## src/rtl/mips_pkg.sv

```systemverilog
// rtl/mips_pkg.sv - shared decode constants and multiply/divide FSM states
package mips_pkg;

   localparam logic [1:0] ALU_OP_RTYPE = 2'd2;

   localparam logic [5:0] FUNCT_MFHI  = 6'b010000;
   localparam logic [5:0] FUNCT_MFLO  = 6'b010010;
   localparam logic [5:0] FUNCT_MULT  = 6'b011000;
   localparam logic [5:0] FUNCT_MULTU = 6'b011001;
   localparam logic [5:0] FUNCT_DIV   = 6'b011010;
   localparam logic [5:0] FUNCT_DIVU  = 6'b011011;

   typedef enum logic [1:0] {
      ST_IDLE,
      ST_MUL,
      ST_DIV,
      ST_FIX
   } md_state_t;

endpackage

```

## src/rtl/muldiv_sign_fix.sv

```systemverilog
// rtl/muldiv_sign_fix.sv - conditional two's-complement negate, used for abs and sign restore
module muldiv_sign_fix #(
   parameter int N = 32
) (
   input  logic [N-1:0] val,
   input  logic         neg,
   output logic [N-1:0] res
);

   assign res = neg ? (N'(0) - val) : val;

endmodule

```

## src/rtl/muldiv_unit.sv

```systemverilog
// rtl/muldiv_unit.sv - iterative HI/LO multiply/divide unit with mfhi/mflo read port
module muldiv_unit #(
   parameter int WIDTH = 32,
   parameter int CNT_W = $clog2(WIDTH) + 1
) (
   input  logic             clk,
   input  logic             rst_n,
   input  logic [1:0]       alu_op,
   input  logic [5:0]       funct,
   input  logic [WIDTH-1:0] op_a,
   input  logic [WIDTH-1:0] op_b,
   output logic             busy,
   output logic             stall,
   output logic             done,
   output logic [WIDTH-1:0] hi,
   output logic [WIDTH-1:0] lo,
   output logic [WIDTH-1:0] mf_data
);

   import mips_pkg::*;

   md_state_t        state, state_nxt;
   logic [CNT_W-1:0] cnt;
   logic [WIDTH-1:0] acc, qreg, mcand;
   logic [WIDTH-1:0] hi_r, lo_r;
   logic             neg_res, neg_rem, is_div, done_r;

   logic is_rtype, dec_mul, dec_div, dec_mfhi, dec_mflo;
   logic op_signed, a_neg, b_neg, b_zero, last_step;
   logic start_mul, start_div;
   logic [WIDTH-1:0] abs_a, abs_b;

   assign is_rtype  = (alu_op == ALU_OP_RTYPE);
   assign dec_mul   = is_rtype && (funct == FUNCT_MULT || funct == FUNCT_MULTU);
   assign dec_div   = is_rtype && (funct == FUNCT_DIV  || funct == FUNCT_DIVU);
   assign dec_mfhi  = is_rtype && (funct == FUNCT_MFHI);
   assign dec_mflo  = is_rtype && (funct == FUNCT_MFLO);
   // funct[0] distinguishes the unsigned variant in both mult and div pairs
   assign op_signed = ~funct[0];
   assign a_neg     = op_signed & op_a[WIDTH-1];
   assign b_neg     = op_signed & op_b[WIDTH-1];
   assign b_zero    = (op_b == '0);
   assign start_mul = (state == ST_IDLE) && dec_mul;
   assign start_div = (state == ST_IDLE) && dec_div;
   assign last_step = (cnt == CNT_W'(WIDTH - 1));

   muldiv_sign_fix #(.N(WIDTH)) u_abs_a (.val(op_a), .neg(a_neg), .res(abs_a));
   muldiv_sign_fix #(.N(WIDTH)) u_abs_b (.val(op_b), .neg(b_neg), .res(abs_b));

   logic [WIDTH:0]     mul_sum;
   logic [WIDTH:0]     div_shift;
   logic [WIDTH-1:0]   div_diff;
   logic               div_ge;
   logic [2*WIDTH-1:0] prod_fix;
   logic [WIDTH-1:0]   quo_fix, rem_fix;

   assign mul_sum   = {1'b0, acc} + (qreg[0] ? {1'b0, mcand} : '0);
   assign div_shift = {acc, qreg[WIDTH-1]};
   assign div_ge    = (div_shift >= {1'b0, mcand});
   // when div_ge holds the true difference is below the divisor, so WIDTH bits suffice
   assign div_diff  = div_shift[WIDTH-1:0] - mcand;

   muldiv_sign_fix #(.N(2*WIDTH)) u_fix_prod (.val({acc, qreg}), .neg(neg_res), .res(prod_fix));
   muldiv_sign_fix #(.N(WIDTH))   u_fix_quo  (.val(qreg),        .neg(neg_res), .res(quo_fix));
   muldiv_sign_fix #(.N(WIDTH))   u_fix_rem  (.val(acc),         .neg(neg_rem), .res(rem_fix));

   always_ff @(posedge clk or negedge rst_n) begin
      if (!rst_n) state <= ST_IDLE;
      else        state <= state_nxt;
   end

   always_comb begin
      state_nxt = state;
      case (state)
         ST_IDLE: begin
            if (start_mul)      state_nxt = ST_MUL;
            else if (start_div) state_nxt = b_zero ? ST_FIX : ST_DIV;
         end
         ST_MUL:  if (last_step) state_nxt = ST_FIX;
         ST_DIV:  if (last_step) state_nxt = ST_FIX;
         ST_FIX:  state_nxt = ST_IDLE;
         default: state_nxt = ST_IDLE;
      endcase
   end

   always_ff @(posedge clk or negedge rst_n) begin
      if (!rst_n) begin
         cnt     <= '0;
         acc     <= '0;
         qreg    <= '0;
         mcand   <= '0;
         hi_r    <= '0;
         lo_r    <= '0;
         neg_res <= 1'b0;
         neg_rem <= 1'b0;
         is_div  <= 1'b0;
         done_r  <= 1'b0;
      end else begin
         done_r <= 1'b0;
         case (state)
            ST_IDLE: begin
               if (start_mul) begin
                  cnt     <= '0;
                  acc     <= '0;
                  qreg    <= abs_b;
                  mcand   <= abs_a;
                  neg_res <= a_neg ^ b_neg;
                  neg_rem <= 1'b0;
                  is_div  <= 1'b0;
               end else if (start_div) begin
                  cnt    <= '0;
                  mcand  <= abs_b;
                  is_div <= 1'b1;
                  // divide-by-zero preloads the final answer and lets FIX pass it through unsigned
                  if (b_zero) begin
                     acc     <= op_a;
                     qreg    <= '1;
                     neg_res <= 1'b0;
                     neg_rem <= 1'b0;
                  end else begin
                     acc     <= '0;
                     qreg    <= abs_a;
                     neg_res <= a_neg ^ b_neg;
                     neg_rem <= a_neg;
                  end
               end
            end
            ST_MUL: begin
               acc  <= mul_sum[WIDTH:1];
               qreg <= {mul_sum[0], qreg[WIDTH-1:1]};
               cnt  <= cnt + CNT_W'(1);
            end
            ST_DIV: begin
               acc  <= div_ge ? div_diff : div_shift[WIDTH-1:0];
               qreg <= {qreg[WIDTH-2:0], div_ge};
               cnt  <= cnt + CNT_W'(1);
            end
            ST_FIX: begin
               if (is_div) begin
                  hi_r <= rem_fix;
                  lo_r <= quo_fix;
               end else begin
                  {hi_r, lo_r} <= prod_fix;
               end
               done_r <= 1'b1;
            end
            default: ;
         endcase
      end
   end

   assign busy    = (state != ST_IDLE);
   assign stall   = busy && (dec_mul || dec_div || dec_mfhi || dec_mflo);
   assign done    = done_r;
   assign hi      = hi_r;
   assign lo      = lo_r;
   assign mf_data = dec_mfhi ? hi_r : (dec_mflo ? lo_r : '0);

endmodule

```

## config.mk

```make
export PLATFORM = ihp-sg13g2
export DESIGN_NAME = muldiv_unit
export DESIGN_NICKNAME = d
export VERILOG_FILES = /design/src/rtl/mips_pkg.sv /design/src/rtl/muldiv_sign_fix.sv /design/src/rtl/muldiv_unit.sv
export SDC_FILE = /design/constraint.sdc
export NUM_CORES = 1
export LEC_CHECK = 0
export ABC_AREA = 1
export BUFFER_PORTS_ARGS = -buffer_cell sg13g2_buf_1
export CAP_MARGIN = 20
export CORE_MARGIN = 17
export CORE_UTILIZATION = 62
export CTS_CLUSTER_SIZE = 7
export DETAILED_ROUTE_END_ITERATION = 8
export GPL_ROUTABILITY_DRIVEN = 1
export PLACE_DENSITY = 0.81
export SLEW_MARGIN = 5
export SYNTH_ARGS = -nofsm -noshare
export SYNTH_HDL_FRONTEND = slang
export SYNTH_SLANG_ARGS = --single-unit
```

## constraint.sdc

```tcl
create_clock -name clk -period 7.12 [get_ports clk]
set_input_delay 0.712 -clock clk [delete_from_list [all_inputs] [get_ports clk]]
set_output_delay 0.712 -clock clk [all_outputs]
set_load 0.05 [all_outputs]
```

* After elaboration in Yosys (flattened, before gate mapping)
Cells that the tools add are included.
** Word-level totals
- Register bits :: 172
- Input port bits :: 74
- Output and inout port bits :: 99
- Logic and storage cells :: 98
** Operators by class
- Add/subtract/negate cells :: 8
- $lt $le $gt $ge :: 1
- Eq/ne operators :: 13
- Muxes and demuxes :: 38
- Bitwise logic cells :: 4
- Reduce and logical (&&, ||, !) cells :: 23
** Operator list (number)
- 32-bit 2-to-1 mux :: 18
- 32-bit one-hot mux with 3 select lines :: 2
- 1-bit by 32-bit subtractor with 32-bit output (first input constant) :: 4
- 64-bit 2-to-1 mux :: 1
- 1-bit by 64-bit subtractor with 64-bit output (first input constant) :: 1
- 6-bit by 5-bit equality test with 1-bit output (second input constant) :: 7
- 32-bit by 32-bit adder with 33-bit output :: 1
- 33-bit by 32-bit greater-or-equal comparator with 1-bit output :: 1
- 32-bit zero test :: 1
- 32-bit subtractor :: 1
- 6-bit 2-to-1 mux :: 2
- 6-bit one-hot mux with 2 select lines :: 1
- 1-bit 2-to-1 mux :: 10
- 2-bit AND reduction :: 4
- 1-bit logical AND :: 7
- 6-bit by 1-bit adder with 6-bit output (second input constant) :: 1
- 2-bit equality test (second input constant) :: 3
- 2-bit 2-to-1 mux :: 3
- 2-bit one-hot mux with 3 select lines :: 1
- 2-bit nonzero test :: 3
- 1-bit logical OR :: 5
- 3-bit inequality test (second input constant) :: 1
- 3-bit nonzero test :: 1
- 1-bit AND :: 2
- 6 further kinds :: 6

* Logic depth before layout (Yosys ltp)
Gate-level depths: netlist of the first run.
- Depth in word-level cells :: 7
- Gate-level depth with buffers :: 44
- Depth with buffers taken out :: 42

* Hierarchy
A second synthesis of the first run with hierarchy kept.
** Unflattened totals
- Cell total of the unflattened synthesis :: 2546
- Area, all modules :: 29402.8 sq um
** Modules (own cells, without submodules)
- muldiv_unit :: times used 1, cells an instance 1759, area each 22016.4 sq um, sequential area each 8426.1 sq um
- muldiv_sign_fix (u_abs_a ...) :: times used 4, cells an instance 126, area each 1173.9 sq um, sequential area each 0.0 sq um
- muldiv_sign_fix (u_fix_prod) :: times used 1, cells an instance 283, area each 2690.8 sq um, sequential area each 0.0 sq um

* Worst setup path before layout of the first run
No wires, ideal clock.
- Kind :: input to register
- Start :: input op_b[2]
- End :: register acc[10]
- Setup time :: 127 ps
- Arrival :: 3336 ps
- Data required time :: 6993 ps
- Setup slack :: 3656 ps
- Stages :: 38
- Path buffers :: 3
- Path through :: inv_1 > nand3_1 > nand2b_1 > nand2b_1 > nor3_2 > nand3b_1 > nor2_2 > inv_1 > nor3_2 > nand2b_2 > nor2_2 > inv_1 > nor2_2 > inv_1 > nor3_2 > nand2b_2 > nor2_2 > inv_1 > (+2 left out) > nor3_2 > nand2b_2 > nor2_2 > inv_1 > nor3_2 > inv_1 > nor2_2 > nand2b_2 > nor2_2 > nand2b_2 > nor2_2 > nand3_1 > nor2_1 > buf_8 > buf_8 > buf_8 > a21oi_1 > a22oi_1
** On the way
- Cells in the longest elaborated chain, start to end :: 5
** RTL lines
- start, declared :: RTL line muldiv_unit.sv:11 : input logic [WIDTH-1:0] op_b,
- 32-bit zero test :: RTL line muldiv_unit.sv:42 : assign b_zero = (op_b == '0);
- 32-bit 2-to-1 mux :: RTL line muldiv_unit.sv:115 : if (b_zero) begin
- 32-bit 2-to-1 mux :: RTL line muldiv_unit.sv:110 : end else if (start_div) begin
- 32-bit 2-to-1 mux :: RTL line muldiv_unit.sv:102 : if (start_mul) begin
- 32-bit one-hot mux with 3 select lines :: RTL line muldiv_unit.sv:100 : case (state)
- end signal, assigned :: RTL line muldiv_unit.sv:116 : acc <= op_a;
- end signal, assigned :: RTL line muldiv_unit.sv:129 : acc <= mul_sum[WIDTH:1];
- end signal, assigned :: RTL line muldiv_unit.sv:134 : acc <= div_ge ? div_diff : div_shift[WIDTH-1:0];
- end, declared :: RTL line muldiv_unit.sv:24 : logic [WIDTH-1:0] acc, qreg, mcand;
No other way between the ends. The select of a mux whose other input is x is not followed.
A chain may end at the register's enable or synchronous reset.

* Final worst setup path of the first run
- Start :: register qreg[0]
- End :: register hi_r[29] (netlist: hi[29])
** On the way
- Cells in the longest elaborated chain, start to end :: 3
** RTL lines
- start, declared :: RTL line muldiv_unit.sv:24
- start signal, assigned :: RTL line muldiv_unit.sv:105 : qreg <= abs_b;
- start signal, assigned :: RTL line muldiv_unit.sv:122 : qreg <= abs_a;
- start signal, assigned :: RTL line muldiv_unit.sv:130 : qreg <= {mul_sum[0], qreg[WIDTH-1:1]};
- 1-bit by 64-bit subtractor with 64-bit output :: RTL line muldiv_sign_fix.sv:10 : assign res = neg ? (N'(0) - val) : val;
- 64-bit 2-to-1 mux :: RTL line muldiv_sign_fix.sv:10
- 32-bit 2-to-1 mux :: RTL line muldiv_unit.sv:139 : if (is_div) begin
- end signal, assigned :: RTL line muldiv_unit.sv:140 : hi_r <= rem_fix;
- end signal, assigned :: RTL line muldiv_unit.sv:143 : {hi_r, lo_r} <= prod_fix;
- end, declared :: RTL line muldiv_unit.sv:25 : logic [WIDTH-1:0] hi_r, lo_r;
No other way between the ends.

==> results.json, run 1 <==
{
  "outcome": "finished with violations",
  "violations": "max-fanout violations",
  "tightest_slew_ps": 412,
  "syn_nets": 2134,
  "synth_cells": 2060,
  "core_area_um2": 42100,
  "cts_htree_levels": 5,
  "swShare_pct": 42.9,
  "min_from": "cnt[4]",
  "p_total_mw": 6.20,
  "clockBufferDepth": 3,
  "period_needed_ps": 4120,
  "leakagePower_nw": 1020,
  "grt_max_degree": 17,
  "p_comb_share_pct": 46.4,
  "maxCapViolCount": 0,
  "numClockSinks": 172,
  "start_util_pct": 62.9,
  "die_w_um": 241,
  "drtAntennaViolNets": 0,
  "fin_area_um2": 28000,
  "setup_viol": 0,
  "critPathKind": "reg -> reg",
  "max_slew_margin_pct": 83.6,
  "ys_types": 36,
  "yosys-top-cells-area": "dfrbpq_1, a21oi_1, nand2_1, xnor2_1, nor2_1",
  "slew_viol_final": 0,
  "critPathTopFamily": "simple AND/OR/NAND/NOR gates",
  "crit_arrival_ps": 4370,
  "path_clk_slew_ps": 30,
  "numCtsBuffers": 49,
  "p_sw_mw": 2.66,
  "drv_fanout": 1,
  "row_count": 54,
  "powerDensity_nw_per_um2": 221,
  "syn_avg_cell_area_um2": 12.9,
  "fmax_mhz": 242,
  "synth_top_cell_by_area": "dfrbpq_1",
  "dp_hpwl_um": 54300,
  "r2r-end": "hi[29]",
  "routedWlPerCell_um": 29.4,
  "viasPerCell": 6.71,
  "n_tap_cell": 0,
  "grt_pass1_wl_um": 101000,
  "clk_latency_ps": 380,
  "power_frac_clock_pct": 16.4,
  "cp-start-kind": "register",
  "synth-seq-area-share_pct": 31.8,
  "via_count": 15232,
  "rsz0062_at_grt": "no",
  "seq_power_share_pct": 37.2,
  "skew_ps": 8.87,
  "hp-class": "reg -> reg",
  "cell_internal_pwr_mw": 3.54,
  "end_kind": "register",
  "irDropWorstVdd_uv": 7580,
  "drtIter0Drc": 1315,
  "crit_end": "hi[29]",
  "wl_um": 66700,
  "cts_root_buffer": "buf_8",
  "r2r-start": "qreg[0]",
  "grt_use_total_pct": 14.9,
  "cts_hold_buf": 0,
  "overflow": 0,
  "startpoint": "qreg[0]",
  "crit_buf_inv": 3,
  "antenna_found_initial": 0,
  "cts.repair.resized": 0,
  "final_layout_size_suffix_gt1_share_pct": 7.58,
  "io_pins": 173,
  "hold_viol_final": 0,
  "numPortBuffers": 172,
  "reg2reg_depth": 36,
  "antenna_cells": 0,
  "fill_cells": 2219,
  "postCtsSetupBuffers": 0,
  "grt_pass1_vias": 14531,
  "drc": 0,
  "cp.required_ps": 7360,
  "synth_area_um2": 26500,
  "cts_tree": "built",
  "place_area_um2": 26400,
  "ys_ff_latch": 172,
  "dp_slack_ps": 2740,
  "utilization_pct": 66.5,
  "synth_flop_cell": "dfrbpq_1",
  "path_max_fanout": 8,
  "min_period_over_period_pct": 57.9,
  "area_growth_pct": 5.65,
  "cp_slowest_cell": "dfrbpq_1",
  "yosys-top-cells-count": "nand2_1, nor2_1, a21oi_1, o21ai_1, dfrbpq_1",
  "worst_path_most_repeated_cell": "nand2_2",
  "final_nets": 2333,
  "fin_setup_tns_ps": 0,
  "final.setup.worst_slack_ps": 3000,
  "path_depth": 36,
  "ys_warn_count": 1,
  "yosysTopAreaCellShare_pct": 31.8,
  "cp_slowest_stage_delay_ps": 370,
  "first_pass_iters": 5,
  "yosysMostFrequentCell": "nand2_1",
  "die_h_um": 241,
  "rrSetupSlack_ps": 3000,
  "die-area_um2": 58000,
  "gp_congestion": 0.574
}
==> logic make-up after synthesis <==
logic type,after synthesis,synth area share [%]
AND/OR/NAND/NOR,778,24.4
flip-flops,172,31.8
XOR/XNOR,156,8.54
buffers and inverters,393,14.2
AO/OA/AOI/OAI,561,21.1
==> layer usage <==
metal | track usage [%] | part of all wire (%) | up-vias | wire, um
Metal1 | - | - | 7364 | -
Metal2 | 34.0 | 43 | 7051 | 29000
Metal5 | 0 | 0.29 | - | 196
Metal3 | 25.6 | 49 | 780 | 32500
Metal4 | 0.910 | 7.6 | 37 | 5090
==> stage by stage <==
step | cells | hold slack, ps
floorplan | 2060 | 265
global placement | 2208 | 275
detailed placement | 2208 | 283
CTS | 2269 | 303
global route | 2269 | 325
finish | 2269 | 308
==> state kept, by name, summed over array words and instances (netlist names) <==
register and count:
state 2, mcand 32, done 1, hi 32, qreg 32, neg_rem 1
lo 32, is_div 1, neg_res 1, acc 32, cnt 6
==> tightest hold or removal path, stage by stage, from the launching register on <==
cell and delay (ps):
dfrbpq_1 180, a21oi_1 50, nor3_1 40
==> final cells by class <==
type	instances	area [um^2]	area share [%]
multi-input cells	1495	14300	51.1
inverters	214	1320	4.71
repair buffers	327	2370	8.47
clock buffers	49	1500	5.37
clock inverters	12	65.3	0.233
flip-flops and latches	172	8430	30.1
==> power by group through the flow <==
| stage | combinational, mW | clock (mW) | sequential [mW] |
|---|---|---|---|
| 2_1_floorplan | 2.18 | 0 | 2.38 |
| 3_3_place_gp | 2.71 | 0 | 2.29 |
| 3_5_place_dp | 2.78 | 0 | 2.31 |
| 4_1_cts | 2.81 | 1.01 | 2.30 |
| 5_1_grt | 3.13 | 1.06 | 2.35 |
| 6_report | 2.88 | 1.01 | 2.31 |
==> cells in the final DEF (no fill, tap or decap), types with 10 or more instances in the layout <==
cell / count
a21oi_1: 221
a221oi_1: 52
a22oi_1: 106
buf_1: 327
buf_16: 16
buf_8: 33
dfrbpq_1: 172
inv_1: 182
inv_2: 32
inv_4: 10
nand2_1: 261
nand2_2: 30
nand2b_1: 34
nand2b_2: 10
nand3_1: 81
nor2_1: 225
nor2_2: 28
nor2b_1: 34
nor3_1: 37
o21ai_1: 174
xnor2_1: 125
xor2_1: 31
==> worst min path at each step <==
| stage | to | slack (ps) | cells past startpoint |
|---|---|---|---|
| global placement | cnt[4] | 270 | 2 |
| floorplan | cnt[4] | 260 | 2 |
| global route | cnt[4] | 330 | 2 |
| CTS | cnt[4] | 300 | 2 |
| finish | cnt[4] | 310 | 2 |
| detailed placement | cnt[4] | 280 | 2 |
No activity file was read; power rests on OpenSTA's default activity.
==> inputs of run 2 (changes only) <==
--- a/config.mk
+++ b/config.mk
@@ -9,11 +9,11 @@
 export BUFFER_PORTS_ARGS = -buffer_cell sg13g2_buf_1
 export CAP_MARGIN = 20
 export CORE_MARGIN = 17
-export CORE_UTILIZATION = 62
+export CORE_UTILIZATION = 55
 export CTS_CLUSTER_SIZE = 7
 export DETAILED_ROUTE_END_ITERATION = 8
 export GPL_ROUTABILITY_DRIVEN = 1
-export PLACE_DENSITY = 0.81
+export PLACE_DENSITY = 0.76
 export SLEW_MARGIN = 5
 export SYNTH_ARGS = -nofsm -noshare
 export SYNTH_HDL_FRONTEND = slang
==> constraint.sdc (replaced) <==
create_clock -name clk -period 3.65 [get_ports clk]
set_input_delay 0.365 -clock clk [delete_from_list [all_inputs] [get_ports clk]]
set_output_delay 0.365 -clock clk [all_outputs]
set_load 0.05 [all_outputs]
==> run 2 against run 1 <==
  * The flow finishes with violations (max-fanout violations, negative setup slack)
  * Clock power grew 96%
  * Fmax grew 3.3%
  * Design area grew 6.3%
  * Global-route usage shrank 1.5 points
  * Sequential share of layout area shrank 1.7 points
  * Final cell count grew 8.2%
  * Setup slack lost 3300 ps
  * Critical path type unchanged
  * Count of clock-buffer cells in the layout is the same
  * Sequential power grew 95%
  * Via count grew 5.4%
  * Flip-flop and latch count is the same
  * Largest power group unchanged
  * Core utilization shrank 3.3 points
==> results.json, run 2 (synthesized netlist as in run 1, its figures left out) <==
{
  "outcome": "finished with violations",
  "violations": "max-fanout violations, negative setup slack",
  "powerDensity_nw_per_um2": 418,
  "routedWlPerCell_um": 29.0,
  "cp_slowest_stage_delay_ps": 240,
  "antenna_found_initial": 0,
  "row_count": 57,
  "end_kind": "register",
  "gp_congestion": 0.614,
  "numClockSinks": 172,
  "leakagePower_nw": 1260,
  "setup_viol": 10,
  "cts_tree": "built",
  "cp.required_ps": 3920,
  "layout_commonest_cell": "buf_1",
  "die-area_um2": 64300,
  "final_nets": 2518,
  "slew_viol_final": 0,
  "dp_slack_ps": -114,
  "critPathKind": "reg -> reg",
  "cp-start-kind": "register",
  "cp_slowest_cell": "dfrbpq_2",
  "drtAntennaViolNets": 0,
  "period_needed_ps": 3990,
  "first_pass_iters": 5,
  "numCtsBuffers": 49,
  "grt_pass1_vias": 14519,
  "n_tap_cell": 0,
  "path_max_fanout": 5,
  "via_count": 16058,
  "worst_path_most_repeated_cell": "buf_1",
  "fmax_mhz": 250,
  "start_util_pct": 56.2,
  "worst_hold_slack_ps": 219,
  "final_cell_mix": "buf_1, nand2_1, nor2_1, a21oi_1, inv_1",
  "numPortBuffers": 172,
  "rsz0062_at_grt": "yes",
  "final.setup.worst_slack_ps": -343,
  "io_pins": 173,
  "die_h_um": 254,
  "skew_ps": 24.7,
  "viasPerCell": 6.54,
  "die_w_um": 254,
  "tightest_slew_ps": 573,
  "final_layout_size_suffix_gt1_share_pct": 10.5,
  "overflow": 0,
  "drv_fanout": 1,
  "irDropWorstVdd_uv": 8400,
  "max_slew_margin_pct": 77.2,
  "dp_hpwl_um": 54900,
  "path_clk_slew_ps": 30,
  "drtIter0Drc": 1382,
  "cts_htree_levels": 5,
  "maxCapViolCount": 0,
  "wl_um": 71100,
  "hp-class": "in -> reg",
  "cts_root_buffer": "buf_8",
  "hold_viol_final": 0,
  "min_period_over_period_pct": 109,
  "area_growth_pct": 12.3,
  "rrSetupSlack_ps": -340,
  "drc": 0,
  "grt_pass1_wl_um": 101000,
  "crit_arrival_ps": 4260,
  "grt_use_total_pct": 13.4,
  "grt_max_degree": 17,
  "clockBufferDepth": 3,
  "clk_latency_ps": 390,
  "antenna_cells": 0,
  "core_area_um2": 47200
}
run 2: cell count changes in the layout (fill, tap and decap cells not counted), sizes merged:
cell  change
buf     +185
run 2: final timing paths:
path	from	endpoint	cells past startpoint
worst max-delay path	qreg[0]	lo[19]	43
worst min-delay path	op_a[0]	mcand[0]	3
worst max register to register	qreg[0]	lo[19]	43
worst min register to register	cnt[4]	cnt[4]	2
max in group asynchronous	rst_n	hi[2]	5
min in group asynchronous	rst_n	qreg[16]	2
run 2: cell type report:
type,count,area (um^2)
Clock inverter,12,65.3
Clock buffer,49,1500
Sequential cell,172,8440
Timing Repair Buffer,512,3910
Multi-Input combinational cell,1495,14500
Inverter,214,1320
Fill cell,2495,17400
run 2: power by group:
| group | internal [mW] | switching, mW |
|---|---|---|
| clock network | 1.31 | 0.670 |
| registers | 3.81 | 0.693 |
| logic | 2.00 | 3.94 |
| total | 7.13 | 5.30 |
run 2: metal layers:
layer	up-vias	track usage, %	wire, um
Metal5	-	0	266
Metal4	34	0.815	6880
Metal3	950	22.9	33100
Metal2	7332	30.6	30900
Metal1	7742	-	-
run 2: through the flow:
stage | area, um^2 | utilization [%] | setup TNS, ps | power [mW] | cells
floorplan | 26500 | - | 0 | 8.90 | 2060
global placement | 26700 | 56.7 | -14.3 | 9.76 | 2242
detailed placement | 26700 | 56.7 | -2820 | 9.91 | 2242
CTS | 28300 | 60.1 | 0 | 11.9 | 2304
global route | 29800 | 63.1 | -5880 | 13.1 | 2454
finish | 29800 | 63.1 | -1360 | 12.4 | 2454
run 2: worst max-delay path, delay by kind of cell (launching register included):
| kind | cells | cell delay [ps] |
|---|---|---|
| AO/OA/AOI/OAI | 2 | 180 |
| XOR/XNOR | 1 | 120 |
| flip-flops | 1 | 240 |
| buffers and inverters | 27 | 1990 |
| AND/OR/NAND/NOR | 13 | 1350 |
run 2: repair_timing:
item                                    4_1_cts  5_1_grt
endpoints found under the setup margin        4       60
setup buffers                                 1      151
endpoints found under the hold margin         0        0
hold buffers                                  0        0
resized for setup                             1       85
pin swaps                                     0       40
